$ cat src/rtl/obi_sram_shim.sv
// rtl/obi_sram_shim.sv - OBI subordinate endpoint bridging to a single-port SRAM with 1-cycle read latency

package obi_pkg;
    typedef struct packed {
        int unsigned AddrWidth;
        int unsigned DataWidth;
        int unsigned IdWidth;
        bit          UseRReady;
        bit          Integrity;
        bit          UseAtop;
    } obi_cfg_t;

    localparam obi_cfg_t ObiDefaultConfig = '{
        AddrWidth: 32, DataWidth: 32, IdWidth: 4,
        UseRReady: 1'b1, Integrity: 1'b0, UseAtop: 1'b0
    };

    typedef struct packed {
        logic [31:0] addr;
        logic        we;
        logic [3:0]  be;
        logic [31:0] wdata;
        logic [3:0]  aid;
    } obi_a_chan_t;

    typedef struct packed {
        logic        req;
        obi_a_chan_t a;
        logic        rready;
    } obi_req_t;

    typedef struct packed {
        logic [31:0] rdata;
        logic [3:0]  rid;
        logic        err;
    } obi_r_chan_t;

    typedef struct packed {
        logic        gnt;
        logic        rvalid;
        obi_r_chan_t r;
    } obi_rsp_t;
endpackage

module obi_sram_shim #(
    parameter obi_pkg::obi_cfg_t ObiCfg        = obi_pkg::ObiDefaultConfig,
    parameter type               obi_req_t     = obi_pkg::obi_req_t,
    parameter type               obi_rsp_t     = obi_pkg::obi_rsp_t,
    parameter int unsigned       NumMaxTrans   = 2,
    parameter longint unsigned   BaseAddr      = 0,
    parameter int unsigned       SramAddrWidth = 10,
    localparam int unsigned      DataWidth     = ObiCfg.DataWidth
) (
    input  logic                     clk_i,
    input  logic                     rst_ni,
    input  obi_req_t                 obi_req_i,
    output obi_rsp_t                 obi_rsp_o,
    output logic                     sram_req_o,
    output logic                     sram_we_o,
    output logic [SramAddrWidth-1:0] sram_addr_o,
    output logic [DataWidth-1:0]     sram_wdata_o,
    output logic [DataWidth/8-1:0]   sram_be_o,
    input  logic [DataWidth-1:0]     sram_rdata_i
);
    localparam int unsigned AW       = ObiCfg.AddrWidth;
    localparam int unsigned IW       = ObiCfg.IdWidth;
    localparam int unsigned ByteBits = $clog2(DataWidth / 8);
    localparam int unsigned CntW     = $clog2(NumMaxTrans + 1);
    localparam int unsigned PtrW     = (NumMaxTrans > 1) ? $clog2(NumMaxTrans) : 1;
    localparam logic [AW-1:0]   BaseA   = AW'(BaseAddr);
    localparam logic [CntW-1:0] MaxCnt  = CntW'(NumMaxTrans);
    localparam logic [PtrW-1:0] LastIdx = PtrW'(NumMaxTrans - 1);

    typedef struct packed {
        logic [DataWidth-1:0] rdata;
        logic [IW-1:0]        rid;
        logic                 err;
    } entry_t;

    logic [AW-1:0]       offset;
    logic [ByteBits-1:0] unused_offset;
    logic                in_range, gnt, sram_hit, rvalid, r_hs;
    logic [CntW-1:0]     cnt, fcnt;
    logic                pend_valid, pend_err, pend_we;
    logic [IW-1:0]       pend_aid;
    entry_t              pend_entry, head;
    entry_t              fifo_mem [NumMaxTrans];
    logic [PtrW-1:0]     wptr, rptr;
    logic                fifo_empty, fifo_full, push, pop_fifo;

    // Offset is modular; addresses below the base wrap and are also rejected explicitly.
    assign offset        = obi_req_i.a.addr - BaseA;
    assign unused_offset = offset[ByteBits-1:0];
    assign in_range      = (obi_req_i.a.addr >= BaseA) &&
                           (offset[AW-1:ByteBits+SramAddrWidth] == '0);

    assign gnt      = obi_req_i.req && (cnt < MaxCnt) && rst_ni;
    assign sram_hit = gnt && in_range;

    assign sram_req_o   = sram_hit;
    assign sram_we_o    = sram_hit && obi_req_i.a.we;
    assign sram_addr_o  = sram_hit ? offset[ByteBits +: SramAddrWidth] : '0;
    assign sram_wdata_o = sram_hit ? obi_req_i.a.wdata : '0;
    assign sram_be_o    = sram_hit ? obi_req_i.a.be : '0;

    assign fifo_empty = (fcnt == '0);
    assign fifo_full  = (fcnt == MaxCnt);
    assign rvalid     = !fifo_empty || pend_valid;
    assign r_hs       = rvalid && obi_req_i.rready;
    assign pop_fifo   = r_hs && !fifo_empty;
    // The pending entry skips the FIFO when it is presented and consumed in the same cycle.
    assign push       = pend_valid && !(fifo_empty && r_hs);

    always_comb begin
        pend_entry     = '0;
        pend_entry.rid = pend_aid;
        pend_entry.err = pend_err;
        if (!pend_err && !pend_we) begin
            pend_entry.rdata = sram_rdata_i;
        end
    end

    assign head = fifo_empty ? pend_entry : fifo_mem[rptr];

    always_comb begin
        obi_rsp_o        = '0;
        obi_rsp_o.gnt    = gnt;
        obi_rsp_o.rvalid = rvalid;
        if (rvalid) begin
            obi_rsp_o.r.rdata = head.rdata;
            obi_rsp_o.r.rid   = head.rid;
            obi_rsp_o.r.err   = head.err;
        end
    end

    always_ff @(posedge clk_i or negedge rst_ni) begin
        if (!rst_ni) begin
            cnt        <= '0;
            fcnt       <= '0;
            wptr       <= '0;
            rptr       <= '0;
            pend_valid <= 1'b0;
            pend_err   <= 1'b0;
            pend_we    <= 1'b0;
            pend_aid   <= '0;
        end else begin
            if (gnt && !r_hs) begin
                cnt <= cnt + CntW'(1);
            end else if (!gnt && r_hs) begin
                cnt <= cnt - CntW'(1);
            end
            pend_valid <= gnt;
            pend_err   <= gnt && !in_range;
            pend_we    <= gnt && obi_req_i.a.we;
            pend_aid   <= gnt ? obi_req_i.a.aid : '0;
            if (push) begin
                wptr <= (wptr == LastIdx) ? '0 : wptr + PtrW'(1);
            end
            if (pop_fifo) begin
                rptr <= (rptr == LastIdx) ? '0 : rptr + PtrW'(1);
            end
            if (push && !pop_fifo) begin
                fcnt <= fcnt + CntW'(1);
            end else if (!push && pop_fifo) begin
                fcnt <= fcnt - CntW'(1);
            end
        end
    end

    always_ff @(posedge clk_i) begin
        if (push) begin
            fifo_mem[wptr] <= pend_entry;
        end
    end

    // The credit counter bounds outstanding entries, so a push into a full FIFO is a design bug.
    assert property (@(posedge clk_i) disable iff (!rst_ni) !(push && fifo_full));

endmodule

$ cat config.mk
export PLATFORM = asap7
export DESIGN_NAME = obi_sram_shim
export DESIGN_NICKNAME = d
export VERILOG_FILES = /design/src/rtl/obi_sram_shim.sv
export SDC_FILE = /design/constraint.sdc
export NUM_CORES = 1
export LEC_CHECK = 0
export ABC_AREA = 1
export BUFFER_PORTS_ARGS = -buffer_cell BUFx4_ASAP7_75t_R
export CAP_MARGIN = 20
export CORE_MARGIN = 1
export CORE_UTILIZATION = 35
export CORNER = BC
export CTS_BUF_LIST = BUFx16f_ASAP7_75t_R
export DETAILED_ROUTE_END_ITERATION = 7
export PLACE_DENSITY = 0.6
export SETUP_SLACK_MARGIN = 2.0
export SYNTH_ARGS = -nofsm -noshare
export SYNTH_HDL_FRONTEND = slang
export SYNTH_SLANG_ARGS = --single-unit
$ cat constraint.sdc
# times in ps, capacitances in fF
create_clock -name clk_i -period 170 [get_ports clk_i]
set_input_delay 8.5 -clock clk_i [delete_from_list [all_inputs] [get_ports clk_i]]
set_output_delay 8.5 -clock clk_i [all_outputs]
set_load 0.5 [all_outputs]
# == Word-level counts from Yosys, hierarchy flattened ==
# Memories as Yosys holds them, arrays and structs flattened.
# Cells that the tools add are included.
# word_totals
reg_bits,13
mem_bits_rw,74
inputBits,109
output_inout_bits,87
elab_cells,60
n_memories,1
# classes
add_sub_neg,6
magnitude_cmp,1
muxes,15
n_reduce_logical,29
# memory_table
memory,depth,width,read_ports,rd_ports_with_merged_regs,write_ports,line,source
fifo_mem,2,37,1,0,1,87,entry_t fifo_mem [NumMaxTrans];
# op_table
cell,count
37-bit two-way mux,2
32-bit two-way mux,2
20-bit zero test,1
1-bit logical AND,15
10-bit two-way mux,1
1-bit zero test,9
2-bit two-way mux,4
4-bit two-way mux,2
2-bit by 1-bit adder with 2-bit output (second input constant),2
1-bit two-way mux,4
2-bit nonzero test,2
2-bit by 1-bit subtractor with 2-bit output (second input constant),2
1-bit adder (second input constant),2
2-bit zero test,1
2-bit less-than comparator (second input constant),1
1-bit logical OR,1

# == Depth between registers and ports, before layout ==
# Gate-level depths: netlist (run 1).
# depth
word_depth,11
mapped_depth,7
ltp_nobuf,6

# == Least setup slack after synthesis (run 1) ==
# OpenSTA, ideal clock, no wires.
# synth_path
path_type,flip-flop to flip-flop
start,register pend_valid
end,memory fifo_mem[0][36] in the netlist's numbering
setup_ps,15.1
t_arrival_ps,158.1
required_time_ps,154.9
slack_ps,-3.2
path_stages_with_launch,7
path_buffers,1
period_less_slack_ps,173.2
path_cell_list,DFFASRHQNx1 > NOR2x1 > AO21x2 > NAND2x2 > BUFx4f > NOR2x1 > AOI21x1
# synth_via
elab_chain_len,7
# synth_lines
element,line,source
start: declaration,84,"logic pend_valid, pend_err, pend_we;"
start signal: assignment,152,pend_valid <= gnt;
1-bit logical OR,108,assign rvalid = !fifo_empty || pend_valid;
1-bit logical AND,109,assign r_hs = rvalid && obi_req_i.rready;
1-bit logical AND,112,assign push = pend_valid && !(fifo_empty && r_hs);
1-bit zero test,112,
1-bit logical AND (*),112,
1-bit two-way mux (*),171,if (push) begin
1-bit two-way mux (implied by the code) (*),172,fifo_mem[wptr] <= pend_entry;
end: declaration,87,
# Every way passes the cells marked *; elsewhere a longest branch is shown, timed or not.

==> impl_metrics.prom, run 1 <==
# TYPE chip_impl_metric gauge
chip_impl_metric{name="power_frac_seq",unit=""} 0.310
chip_impl_metric{name="detail_route.vias_per_cell",unit=""} 6.38
chip_impl_metric{name="reg2regPathDepth",unit=""} 9
chip_impl_metric{name="flow.area_growth_from_synthesis",unit="%"} 64.0
chip_impl_info{name="min-delay-start",value="sram_rdata_i[4]"} 1
chip_impl_info{name="tritoncts",value="done"} 1
chip_impl_metric{name="route.antenna.remaining_nets",unit=""} 0
chip_impl_metric{name="globalplace.congestion",unit=""} 0.586
chip_impl_metric{name="slew_at_the_pin_closest_to_its_max_slew_limit",unit="ps"} 64.6
chip_impl_metric{name="core_area",unit="µm²"} 200
chip_impl_metric{name="critPathRequiredTime",unit="ps"} 162
chip_impl_metric{name="final.setup.worst_slack",unit="ps"} -39.3
chip_impl_metric{name="leakagePower",unit="nW"} 86.1
chip_impl_metric{name="pre_cts_slack",unit="ps"} -2.82
chip_impl_metric{name="worst_skew_pair.late_latency",unit="ps"} 41
chip_impl_info{name="synthTopCellsByArea",value="DFFHQNx1_ASAP7_75t_R, NOR2x1_ASAP7_75t_R, AOI21x1_ASAP7_75t_R"} 1
chip_impl_metric{name="floorplan.die.width",unit="µm"} 16.3
chip_impl_info{name="worst-setup-path-type",value="flop to output port"} 1
chip_impl_info{name="grt_setup_unrepaired",value="true"} 1
chip_impl_metric{name="initial_utilization",unit=""} 0.358
chip_impl_metric{name="worst_slew_margin_rel",unit=""} 0.798
chip_impl_metric{name="finClkSkew",unit="ps"} 6.56
chip_impl_info{name="failed_checks",value="setup timing"} 1
chip_impl_metric{name="routed_length_on_m3",unit="µm"} 978
chip_impl_metric{name="first_global_vias",unit=""} 6159
chip_impl_metric{name="fin_cells",unit=""} 971
chip_impl_info{name="ctsRootBufferMaster",value="BUFx16f_ASAP7_75t_R"} 1
chip_impl_metric{name="grt_max_degree",unit=""} 36
chip_impl_metric{name="fin_setup_tns",unit="ps"} -3895
chip_impl_metric{name="finalHoldWorstSlack",unit="ps"} 2.93
chip_impl_metric{name="globalRouteOverflowTotal",unit=""} 0
chip_impl_metric{name="power.internal",unit="W"} 0.00357
chip_impl_metric{name="drt_wl_cell",unit="µm"} 2.11
chip_impl_metric{name="placed_cells",unit=""} 895
chip_impl_metric{name="grt_first_pass_wirelength",unit="µm"} 3140
chip_impl_info{name="timing.hold.worst_endpoint",value="fifo_mem[0][9]"} 1
chip_impl_info{name="synth_area_leader_cell",value="DFFHQNx1_ASAP7_75t_R"} 1
chip_impl_metric{name="cts.sinks",unit=""} 87
chip_impl_metric{name="htree_num_levels",unit=""} 3
chip_impl_info{name="outcome",value="finished, violations left"} 1
chip_impl_metric{name="antenna_cells",unit=""} 0
chip_impl_info{name="worst_setup_path_end_kind",value="output port"} 1
chip_impl_metric{name="wl_m4",unit="µm"} 254
chip_impl_metric{name="route.detailed.drc",unit=""} 0
chip_impl_metric{name="vias",unit=""} 6192
chip_impl_metric{name="period_minus_slack",unit="ps"} 209
chip_impl_info{name="hold_path.class",value="primary input to flop"} 1
chip_impl_metric{name="placement.io_buffers",unit=""} 193
chip_impl_metric{name="hold_viol_final",unit=""} 0
chip_impl_metric{name="post_route_cells_drive_above_1_share",unit=""} 0.512
chip_impl_metric{name="drv_slew",unit=""} 0
chip_impl_metric{name="crit_fanout",unit=""} 35
chip_impl_metric{name="warnings_from_yosys",unit=""} 1
chip_impl_metric{name="final_util",unit=""} 0.587
chip_impl_metric{name="postSynthAreaPerCell",unit="µm²"} 0.123
chip_impl_metric{name="chipHeight",unit="µm"} 16.3
chip_impl_metric{name="power.net_switching",unit="W"} 0.00190
chip_impl_metric{name="synthesis_stage_register_bit_count",unit=""} 87
chip_impl_metric{name="finalSetupViolCount",unit=""} 163
chip_impl_metric{name="synthCells",unit=""} 581
chip_impl_metric{name="share_of_total_power_consumed_by_net_switching",unit=""} 0.348
chip_impl_info{name="crit_path_start_kind",value="flop"} 1
chip_impl_metric{name="max_clock_freq",unit="MHz"} 4780
chip_impl_metric{name="clkTransAtPathRegs",unit="ps"} 11
chip_impl_metric{name="timing.hold.worst_path_depth",unit=""} 4
chip_impl_metric{name="design.portCount",unit=""} 196
chip_impl_metric{name="floorplan.die_area",unit="µm²"} 266
chip_impl_metric{name="drt_first_iter_violations",unit=""} 110
chip_impl_metric{name="cts_made_buffers",unit=""} 9
chip_impl_metric{name="power-per-cell-area",unit="nW/µm²"} 46600
chip_impl_metric{name="placementRows",unit=""} 52
chip_impl_metric{name="register_to_register_setup_slack",unit="ps"} -34
chip_impl_metric{name="min_period_over_period",unit=""} 1.23
chip_impl_info{name="r2r_start",value="fcnt[1]"} 1
chip_impl_metric{name="cp_data_arrival_time",unit="ps"} 201
chip_impl_metric{name="max-clock-path-buffers",unit=""} 2
chip_impl_metric{name="irDropWorstVdd",unit="V"} 0.0196
chip_impl_metric{name="syn-cell-area",unit="µm²"} 71.7
chip_impl_metric{name="cap_viol_max_count",unit=""} 0
chip_impl_metric{name="design.final.nets",unit=""} 971
chip_impl_metric{name="clockPowerShare",unit=""} 0.184
chip_impl_metric{name="synth_top_area_share",unit=""} 0.301
chip_impl_info{name="worst_r2r_endpoint",value="cnt[0]"} 1
chip_impl_metric{name="ys_types",unit=""} 25
chip_impl_metric{name="hpwl",unit="µm"} 1390
chip_impl_metric{name="synth_seq_area_share",unit=""} 0.370
chip_impl_metric{name="power.combinational.fraction",unit=""} 0.505
chip_impl_metric{name="grtUsageTotal",unit=""} 0.0922
chip_impl_metric{name="wl_m2",unit="µm"} 708
chip_impl_metric{name="firstDrtPassIters",unit=""} 4
chip_impl_metric{name="drt_wl_total",unit="µm"} 2040
[routing by layer]
layer / vias to the layer above / track usage
M3: 403 / 0.183
M6: 0 / 0
M4: 116 / 0.0522
M5: 2 / 0.0294
M2: 3242 / 0.187
M7: - / 0
M1: 2429 / -
[placed cells by master, fill, tap and decap left out]
| master | count |
|---|---|
| INVx6_ASAP7_75t_R | 1 |
| OA21x2_ASAP7_75t_R | 1 |
| AND3x2_ASAP7_75t_R | 2 |
| NAND2x1_ASAP7_75t_R | 84 |
| NOR2x1_ASAP7_75t_R | 23 |
| NAND2x2_ASAP7_75t_R | 7 |
| INVx3_ASAP7_75t_R | 2 |
| AO21x2_ASAP7_75t_R | 1 |
| TIEHIx1_ASAP7_75t_R | 13 |
| INVx1_ASAP7_75t_R | 58 |
| DFFHQNx1_ASAP7_75t_R | 74 |
| NOR2x2_ASAP7_75t_R | 102 |
| DFFASRHQNx1_ASAP7_75t_R | 13 |
| BUFx2_ASAP7_75t_R | 13 |
| BUFx12f_ASAP7_75t_R | 7 |
| NAND3x2_ASAP7_75t_R | 1 |
| INVx2_ASAP7_75t_R | 3 |
| INVx5_ASAP7_75t_R | 1 |
| AOI21x1_ASAP7_75t_R | 65 |
| AND2x2_ASAP7_75t_R | 5 |
| OAI21x1_ASAP7_75t_R | 12 |
| BUFx3_ASAP7_75t_R | 30 |
| AO32x1_ASAP7_75t_R | 37 |
| OR4x1_ASAP7_75t_R | 1 |
| XOR2x2_ASAP7_75t_R | 5 |
| AND3x1_ASAP7_75t_R | 31 |
| BUFx4f_ASAP7_75t_R | 42 |
| BUFx6f_ASAP7_75t_R | 99 |
| BUFx16f_ASAP7_75t_R | 12 |
| NOR3x1_ASAP7_75t_R | 1 |
| AO21x1_ASAP7_75t_R | 11 |
| BUFx4_ASAP7_75t_R | 109 |
| AND3x4_ASAP7_75t_R | 1 |
[Yosys cell counts, drive strengths merged]
| cell | count |
|---|---|
| XOR2 | 5 |
| NAND3 | 1 |
| OR4 | 1 |
| AND3 | 34 |
| DFFASRHQN | 13 |
| AOI21 | 65 |
| OA21 | 1 |
| DFFHQN | 74 |
| NOR2 | 125 |
| BUF | 44 |
| TIEHI | 1 |
| INV | 61 |
| AO21 | 12 |
| NAND2 | 89 |
| NOR3 | 1 |
| AO32 | 37 |
| AND2 | 5 |
| OAI21 | 12 |
[power by group through the flow]
stage | clock network [W] | logic, W | registers (W)
floorplan | 0 | 0.00143 | 0.00171
global placement | 0 | 0.00227 | 0.00171
detailed placement | 0 | 0.00229 | 0.00172
CTS | 0.00101 | 0.00258 | 0.00170
global route | 0.00104 | 0.00289 | 0.00172
finish | 0.00101 | 0.00276 | 0.00170
[flip-flops by register name, summed over array words and instances, names as in the netlist, 2 cells and up]
name      count
fcnt          2
cnt           2
pend_aid      4
fifo_mem     74
[how the worst max path moves through the flow]
stage	startpoint	end	slack [ps]
after floorplan	pend_valid	fifo_mem[0][5]	-2
after global placement	fcnt[0]	obi_rsp_o[7]	-0.5
after detailed placement	pend_valid	fifo_mem[1][22]	-3
after CTS	fcnt[1]	obi_rsp_o[33]	-36
after global routing	fcnt[1]	obi_rsp_o[7]	-43
final	pend_err	obi_rsp_o[28]	-39
[layout make-up]
cell class / instances / area (µm²)
Multi-Input combinational cell: 390 / 44.6
Clock buffer: 12 / 3.85
Fill cell: 989 / 82.6
Tie cell: 13 / 0.569
Sequential cell: 87 / 26.5
Inverter: 61 / 2.73
Tap cell: 104 / 3.03
Timing Repair Buffer: 300 / 35.9
Clock inverter: 4 / 0.350
[repair_timing]
action                                  4_1_cts  5_1_grt
cloned                                       17        6
hold buffers                                 11        1
endpoints found under the setup margin      119      165
resized for setup                           244      109
pin swaps                                    51       30
hold endpoints to repair                     18        1
setup buffers                                14       16
[cells by family (layout without fill, tap and decap cells)]
family                 after synthesis  after routing  synth area share
AND/OR/NAND/NOR                    256            258             0.317
AO/OA/AOI/OAI                      127            127             0.202
buffers and inverters              105            377            0.0995
flip-flops                          87             87             0.370
XOR/XNOR                             5              5            0.0112
other                                1             13          0.000610
[critical path, stage by stage, from the launching register on]
cell and delay (ps):
DFFASRHQNx1_ASAP7_75t_R 42, BUFx6f_ASAP7_75t_R 22, AND3x1_ASAP7_75t_R 34, AO32x1_ASAP7_75t_R 31, BUFx4f_ASAP7_75t_R 14
[metrics by stage]
stage | instance area (µm²) | power, W
after floorplan | 72.5 | 0.00314
after global placement | 96.0 | 0.00398
after detailed placement | 96.0 | 0.00401
after CTS | 112 | 0.00530
after global routing | 118 | 0.00565
final | 118 | 0.00547
No activity file was read; power rests on OpenSTA's default activity.
==> run 2, diff against run 1 <==
SETUP_SLACK_MARGIN = 50.0   (was 2.0)
==> run 2 against run 1 <==
The run still ends with setup timing unresolved. Combinational power barely moved. Setup slack improved by 7.9 ps. Critical path depth rose by 2. Critical endpoint is now obi_rsp_o[18]. Final area rose by 2.8%.
==> impl_metrics.prom, run 2 (synthesis results as in run 1) <==
# TYPE chip_impl_metric gauge
chip_impl_metric{name="final.setup.worst_slack",unit="ps"} -31.5
chip_impl_metric{name="cap_viol_max_count",unit=""} 0
chip_impl_metric{name="globalRouteOverflowTotal",unit=""} 0
chip_impl_metric{name="power.combinational.fraction",unit=""} 0.510
chip_impl_metric{name="clockPowerShare",unit=""} 0.176
chip_impl_metric{name="globalplace.congestion",unit=""} 0.564
chip_impl_metric{name="hpwl",unit="µm"} 1370
chip_impl_metric{name="core_area",unit="µm²"} 200
chip_impl_metric{name="final_util",unit=""} 0.604
chip_impl_metric{name="critPathRequiredTime",unit="ps"} 162
chip_impl_info{name="tritoncts",value="done"} 1
chip_impl_metric{name="min_period_over_period",unit=""} 1.19
chip_impl_metric{name="grt_max_degree",unit=""} 26
chip_impl_metric{name="fin_cells",unit=""} 983
chip_impl_metric{name="drt_wl_cell",unit="µm"} 2.02
chip_impl_metric{name="power.internal",unit="W"} 0.00351
chip_impl_metric{name="placement.io_buffers",unit=""} 193
chip_impl_metric{name="worst_skew_pair.late_latency",unit="ps"} 39
chip_impl_metric{name="worst_slew_margin_rel",unit=""} 0.777
chip_impl_metric{name="design.final.nets",unit=""} 983
chip_impl_metric{name="cp_data_arrival_time",unit="ps"} 193
chip_impl_info{name="crit_path_start_kind",value="flop"} 1
chip_impl_metric{name="antenna_cells",unit=""} 0
chip_impl_metric{name="grt_first_pass_wirelength",unit="µm"} 3090
chip_impl_metric{name="detail_route.vias_per_cell",unit=""} 6.35
chip_impl_info{name="worst_r2r_endpoint",value="fifo_mem[1][2]"} 1
chip_impl_info{name="layout_top_registers",value="fifo_mem x74, pend_aid x4"} 1
chip_impl_info{name="ctsRootBufferMaster",value="BUFx16f_ASAP7_75t_R"} 1
chip_impl_metric{name="initial_utilization",unit=""} 0.358
chip_impl_info{name="most-common-layout-cells",value="BUFx6f_ASAP7_75t_R, BUFx4_ASAP7_75t_R, NOR2x2_ASAP7_75t_R, NAND2x1_ASAP7_75t_R, DFFHQNx1_ASAP7_75t_R"} 1
chip_impl_info{name="grt_setup_unrepaired",value="true"} 1
chip_impl_metric{name="irDropWorstVdd",unit="V"} 0.0161
chip_impl_metric{name="chipHeight",unit="µm"} 16.3
chip_impl_metric{name="timing.hold.worst_path_depth",unit=""} 4
chip_impl_metric{name="clkTransAtPathRegs",unit="ps"} 11
chip_impl_info{name="failed_checks",value="setup timing"} 1
chip_impl_info{name="hold_path.class",value="primary input to flop"} 1
chip_impl_metric{name="placementRows",unit=""} 52
chip_impl_metric{name="power.net_switching",unit="W"} 0.00190
chip_impl_info{name="crit_path_start",value="fcnt[1]"} 1
chip_impl_info{name="largest_register",value="fifo_mem"} 1
chip_impl_metric{name="slew_at_the_pin_closest_to_its_max_slew_limit",unit="ps"} 71.4
chip_impl_metric{name="cts_made_buffers",unit=""} 9
chip_impl_metric{name="vias",unit=""} 6238
chip_impl_metric{name="max-clock-path-buffers",unit=""} 2
chip_impl_metric{name="floorplan.die_area",unit="µm²"} 266
chip_impl_metric{name="power-per-cell-area",unit="nW/µm²"} 44800
chip_impl_info{name="worst_setup_path_end_kind",value="output port"} 1
chip_impl_metric{name="share_of_total_power_consumed_by_net_switching",unit=""} 0.351
chip_impl_metric{name="leakagePower",unit="nW"} 92.6
chip_impl_metric{name="reg2regPathDepth",unit=""} 7
chip_impl_metric{name="floorplan.die.width",unit="µm"} 16.3
chip_impl_metric{name="fin_setup_tns",unit="ps"} -3404
chip_impl_info{name="timing.hold.worst_endpoint",value="fifo_mem[1][12]"} 1
chip_impl_metric{name="max_ffs_per_register",unit=""} 74
chip_impl_metric{name="route.antenna.remaining_nets",unit=""} 0
chip_impl_metric{name="cts.sinks",unit=""} 87
chip_impl_metric{name="placed_cells",unit=""} 902
chip_impl_metric{name="finClkSkew",unit="ps"} 3.60
chip_impl_info{name="most_common_cell_after_layout_fill_and_taps_aside",value="BUFx6f_ASAP7_75t_R"} 1
chip_impl_metric{name="route.detailed.drc",unit=""} 0
chip_impl_metric{name="htree_num_levels",unit=""} 3
chip_impl_info{name="min-delay-start",value="sram_rdata_i[7]"} 1
chip_impl_info{name="worst-setup-path-type",value="flop to output port"} 1
chip_impl_metric{name="hold_viol_final",unit=""} 0
chip_impl_metric{name="drt_first_iter_violations",unit=""} 108
chip_impl_metric{name="register_to_register_setup_slack",unit="ps"} -21
chip_impl_metric{name="post_route_cells_drive_above_1_share",unit=""} 0.523
chip_impl_info{name="r2r_start",value="fcnt[1]"} 1
chip_impl_metric{name="drt_wl_total",unit="µm"} 1990
chip_impl_metric{name="design.portCount",unit=""} 196
chip_impl_metric{name="flow.area_growth_from_synthesis",unit="%"} 68.6
chip_impl_metric{name="max_clock_freq",unit="MHz"} 4960
chip_impl_metric{name="finalSetupViolCount",unit=""} 162
chip_impl_metric{name="drv_slew",unit=""} 0
chip_impl_metric{name="grtUsageTotal",unit=""} 0.0910
chip_impl_metric{name="crit_fanout",unit=""} 11
chip_impl_metric{name="firstDrtPassIters",unit=""} 3
chip_impl_metric{name="power_frac_seq",unit=""} 0.314
chip_impl_metric{name="period_minus_slack",unit="ps"} 201
chip_impl_metric{name="first_global_vias",unit=""} 6281
chip_impl_info{name="outcome",value="finished, violations left"} 1
run 2: changes by cell type in the layout (fill, tap and decap cells not counted), moves of 3 or more:
cell / before / now
AND2x4_ASAP7_75t_R: 0 / 5
NOR2x1_ASAP7_75t_R: 23 / 20
BUFx4_ASAP7_75t_R: 109 / 106
BUFx6f_ASAP7_75t_R: 99 / 110
BUFx12f_ASAP7_75t_R: 7 / 14
NOR2x2_ASAP7_75t_R: 102 / 105
AND2x2_ASAP7_75t_R: 5 / 0
BUFx4f_ASAP7_75t_R: 42 / 39
run 2: critical path, cell delays in order (launching register included):
cell and delay [ps]:
DFFASRHQNx1_ASAP7_75t_R 48, NAND2x2_ASAP7_75t_R 15, BUFx6f_ASAP7_75t_R 15, NOR2x2_ASAP7_75t_R 15
BUFx6f_ASAP7_75t_R 21, AO32x1_ASAP7_75t_R 25, BUFx4f_ASAP7_75t_R 14
run 2: how the worst max path moves through the flow:
stage / to / slack, ps / cells after the start
after floorplan: fifo_mem[0][5] / -2 / 6
final: obi_rsp_o[18] / -31 / 6
after detailed placement: obi_rsp_o[28] / -4 / 6
after global routing: obi_rsp_o[18] / -38 / 6
after CTS: obi_rsp_o[25] / -35 / 6
after global placement: obi_rsp_o[28] / -2 / 6
run 2: area by class of cell:
cell class / instances / area (µm²)
Clock inverter: 5 / 0.612
Sequential cell: 87 / 26.5
Tie cell: 13 / 0.569
Tap cell: 104 / 3.03
Fill cell: 970 / 79.3
Inverter: 61 / 2.78
Clock buffer: 11 / 3.53
Timing Repair Buffer: 312 / 38.7
Multi-Input combinational cell: 390 / 45.1
run 2: metal layers:
metal | wire length [µm] | global-route usage | up-vias
M1 | - | - | 2453
M2 | 698 | 0.182 | 3280
M3 | 1010 | 0.192 | 362
M4 | 160 | 0.0331 | 143
M5 | 117 | 0.0348 | 0
M6 | 0 | 0 | 0
M7 | 0 | 0 | -
run 2: power groups by stage:
stage | registers, W | logic [W] | clock network [W]
floorplan | 0.00171 | 0.00144 | 0
global placement | 0.00172 | 0.00229 | 0
detailed placement | 0.00173 | 0.00231 | 0
CTS | 0.00170 | 0.00271 | 0.000962
global route | 0.00172 | 0.00288 | 0.000984
finish | 0.00170 | 0.00276 | 0.000954
run 2: through the flow:
| stage | worst slack, ps | hold WS [ps] | area (µm²) | power (W) |
|---|---|---|---|---|
| 2_1_floorplan | -1.89 | -8.40 | 74.8 | 0.00315 |
| 3_3_place_gp | -1.93 | 27.4 | 98.5 | 0.00401 |
| 3_5_place_dp | -3.53 | 27.6 | 98.5 | 0.00404 |
| 4_1_cts | -34.8 | 3.54 | 117 | 0.00538 |
| 5_1_grt | -38.4 | 5.17 | 121 | 0.00558 |
| 6_report | -31.5 | 4.66 | 121 | 0.00541 |
run 2: repair_timing:
action | in CTS | in global routing
endpoints found under the setup margin | 173 | 174
cloned | 20 | 1
hold buffers | 11 | 0
pin swaps | 23 | 16
setup buffers | 26 | 7
hold endpoints to repair | 18 | 0
resized for setup | 248 | 83
==> run 3, diff against run 2 <==
PLACE_DENSITY = 0.58   (was 0.6)
SETUP_SLACK_MARGIN = unset   (was 50.0)
clock period = 250 ps   (was 170 ps; I/O delays follow)
==> run 3 against run 2 <==
Clock skew fell by 0.25 ps. Via count decreased by 8.2%. Die area unchanged. Total power shrank 39%. Setup slack improved by 41 ps. First-iteration DRC count up 63%. Critical path depth shrank 1. The flow now finishes without violations. Largest power group unchanged. Flip-flop and latch count stayed put. Register-to-register slack better by 35 ps.
==> impl_metrics.prom, run 3 (synthesis results as in run 1) <==
# TYPE chip_impl_metric gauge
chip_impl_info{name="outcome",value="completed"} 1
chip_impl_metric{name="max_clock_freq",unit="MHz"} 4160
chip_impl_metric{name="fin_cells",unit=""} 884
chip_impl_info{name="worst_setup_path_end_kind",value="output port"} 1
chip_impl_info{name="min-delay-start",value="obi_req_i[1]"} 1
chip_impl_metric{name="power_frac_seq",unit=""} 0.354
chip_impl_metric{name="wl_m2",unit="µm"} 652
chip_impl_info{name="most-common-layout-cells",value="BUFx4_ASAP7_75t_R, NOR2x1_ASAP7_75t_R, NAND2x1_ASAP7_75t_R, DFFHQNx1_ASAP7_75t_R, AOI21x1_ASAP7_75t_R"} 1
chip_impl_metric{name="power.combinational.fraction",unit=""} 0.443
chip_impl_metric{name="grtUsageTotal",unit=""} 0.0850
chip_impl_info{name="grt_setup_unrepaired",value="false"} 1
chip_impl_metric{name="power.internal",unit="W"} 0.00215
chip_impl_metric{name="route.detailed.drc",unit=""} 0
chip_impl_metric{name="critPathRequiredTime",unit="ps"} 238
chip_impl_metric{name="min_period_over_period",unit=""} 0.961
chip_impl_metric{name="design.portCount",unit=""} 196
chip_impl_metric{name="hold_viol_final",unit=""} 0
chip_impl_info{name="worst_r2r_endpoint",value="fifo_mem[1][18]"} 1
chip_impl_info{name="largest_register",value="fifo_mem"} 1
chip_impl_metric{name="route.antenna.remaining_nets",unit=""} 0
chip_impl_metric{name="cts.sinks",unit=""} 87
chip_impl_metric{name="cap_viol_max_count",unit=""} 0
chip_impl_metric{name="antenna_cells",unit=""} 0
chip_impl_metric{name="finalPower",unit="W"} 0.00329
chip_impl_metric{name="placed_cells",unit=""} 861
chip_impl_info{name="worst-setup-path-type",value="flop to output port"} 1
chip_impl_metric{name="cp_data_arrival_time",unit="ps"} 228
chip_impl_metric{name="chipHeight",unit="µm"} 16.3
chip_impl_metric{name="timing.hold.worst_path_depth",unit=""} 3
chip_impl_metric{name="fin_setup_tns",unit="ps"} 0
chip_impl_metric{name="filler_cell_count",unit=""} 1020
chip_impl_metric{name="worst_skew_pair.late_latency",unit="ps"} 38
chip_impl_info{name="tritoncts",value="done"} 1
chip_impl_metric{name="drt_first_iter_violations",unit=""} 176
chip_impl_info{name="r2r_start",value="pend_valid"} 1
chip_impl_info{name="ctsRootBufferMaster",value="BUFx16f_ASAP7_75t_R"} 1
chip_impl_metric{name="flow.area_growth_from_synthesis",unit="%"} 35.4
chip_impl_metric{name="placement.io_buffers",unit=""} 193
chip_impl_metric{name="drt_wl_total",unit="µm"} 1840
chip_impl_metric{name="grt_max_degree",unit=""} 50
chip_impl_metric{name="slew_at_the_pin_closest_to_its_max_slew_limit",unit="ps"} 124
chip_impl_metric{name="drt_wl_cell",unit="µm"} 2.08
chip_impl_metric{name="clockPowerShare",unit=""} 0.203
chip_impl_metric{name="worst_slew_margin_rel",unit=""} 0.614
chip_impl_metric{name="finalSetupViolCount",unit=""} 0
chip_impl_metric{name="routed_length_on_m3",unit="µm"} 848
chip_impl_info{name="layout_top_registers",value="fifo_mem x74, pend_aid x4"} 1
chip_impl_metric{name="design.final.nets",unit=""} 884
chip_impl_metric{name="period_minus_slack",unit="ps"} 240
chip_impl_metric{name="floorplan.die_area",unit="µm²"} 266
chip_impl_metric{name="register_to_register_setup_slack",unit="ps"} 14
chip_impl_metric{name="drv_slew",unit=""} 0
chip_impl_metric{name="core_area",unit="µm²"} 200
chip_impl_metric{name="final_util",unit=""} 0.485
chip_impl_metric{name="leakagePower",unit="nW"} 58.8
chip_impl_metric{name="hpwl",unit="µm"} 1350
chip_impl_metric{name="power-per-cell-area",unit="nW/µm²"} 33900
chip_impl_metric{name="cts_made_buffers",unit=""} 9
chip_impl_metric{name="grt_first_pass_wirelength",unit="µm"} 2880
chip_impl_metric{name="max-clock-path-buffers",unit=""} 2
chip_impl_metric{name="finClkSkew",unit="ps"} 3.35
chip_impl_metric{name="reg2regPathDepth",unit=""} 6
chip_impl_metric{name="htree_num_levels",unit=""} 3
chip_impl_metric{name="final-seq-area",unit="µm²"} 26.5
chip_impl_metric{name="crit_fanout",unit=""} 33
chip_impl_metric{name="firstDrtPassIters",unit=""} 4
chip_impl_metric{name="max_ffs_per_register",unit=""} 74
chip_impl_metric{name="postCtsResizedCells",unit=""} 0
chip_impl_metric{name="clkTransAtPathRegs",unit="ps"} 11
chip_impl_info{name="most_common_cell_after_layout_fill_and_taps_aside",value="BUFx4_ASAP7_75t_R"} 1
chip_impl_metric{name="globalplace.congestion",unit=""} 0.570
chip_impl_metric{name="placementRows",unit=""} 52
chip_impl_metric{name="wl_m4",unit="µm"} 241
chip_impl_metric{name="initial_utilization",unit=""} 0.358
chip_impl_metric{name="irDropWorstVdd",unit="V"} 0.00944
chip_impl_metric{name="globalRouteOverflowTotal",unit=""} 0
chip_impl_metric{name="share_of_total_power_consumed_by_net_switching",unit=""} 0.345
chip_impl_metric{name="multi_input_comb_area",unit="µm²"} 38.1
chip_impl_metric{name="power.net_switching",unit="W"} 0.00113
chip_impl_info{name="timing.hold.worst_endpoint",value="pend_aid[0]"} 1
chip_impl_metric{name="floorplan.die.width",unit="µm"} 16.3
chip_impl_metric{name="first_global_vias",unit=""} 5624
chip_impl_info{name="crit_path_start_kind",value="flop"} 1
chip_impl_metric{name="detail_route.vias_per_cell",unit=""} 6.48
chip_impl_metric{name="vias",unit=""} 5724
chip_impl_metric{name="post_route_cells_drive_above_1_share",unit=""} 0.318
chip_impl_info{name="hold_path.class",value="primary input to flop"} 1
run 3: repair_timing:
action                                 4_1_cts  5_1_grt
endpoints found under the hold margin       18        0
setup endpoints to repair                    0        0
hold buffers                                 7        0
setup buffers                                0        0
run 3: worst max-delay path, cell delays in order, from the launching register on:
cell                     delay, ps
DFFASRHQNx1_ASAP7_75t_R         53
NAND2x2_ASAP7_75t_R             20
NOR2x1_ASAP7_75t_R              17
BUFx3_ASAP7_75t_R               36
AO32x1_ASAP7_75t_R              36
BUFx4_ASAP7_75t_R               20
run 3: layout make-up:
class,instances,area share
Clock buffer,11,0.0364
Inverter,61,0.0277
Multi-Input combinational cell,388,0.393
Sequential cell,87,0.273
Tie cell,13,0.00586
Tap cell,104,0.0313
Timing Repair Buffer,215,0.225
Clock inverter,5,0.00721
run 3: per-layer routing:
| layer | vias to the layer above | part of all wire | GRT usage |
|---|---|---|---|
| M7 | - | 0 | 0 |
| M6 | 0 | 0 | 0 |
| M5 | 0 | 0.053 | 0.0289 |
| M4 | 118 | 0.13 | 0.0553 |
| M3 | 361 | 0.46 | 0.162 |
| M2 | 2992 | 0.35 | 0.172 |
| M1 | 2253 | - | - |
run 3: worst max-delay path by stage:
stage	start	slack (ps)	cells past startpoint	end
after floorplan	pend_valid	77	6	fifo_mem[0][36]
after global placement	pend_valid	36	6	fifo_mem[1][25]
after detailed placement	pend_valid	31	6	fifo_mem[1][18]
after CTS	fcnt[1]	10	5	obi_rsp_o[0]
after global routing	fcnt[1]	1	5	obi_rsp_o[26]
final	fcnt[1]	10	5	obi_rsp_o[27]
run 3: power groups by stage:
stage	Sequential (W)	Clock, W	Combinational [W]
6_report	0.00116	0.000667	0.00146
5_1_grt	0.00118	0.000687	0.00153
4_1_cts	0.00117	0.000672	0.00147
3_5_place_dp	0.00118	0	0.00146
3_3_place_gp	0.00118	0	0.00145
2_1_floorplan	0.00116	0	0.000968
run 3: metrics by stage:
stage | instance area, µm² | setup WS [ps] | hold WS [ps]
global placement | 92.3 | 35.6 | 21.9
floorplan | 72.2 | 76.8 | -4.40
global route | 97.0 | 1.16 | 1.98
CTS | 97.0 | 10.2 | 0.541
detailed placement | 92.3 | 31.4 | 22.1
finish | 97.0 | 9.78 | 2.80
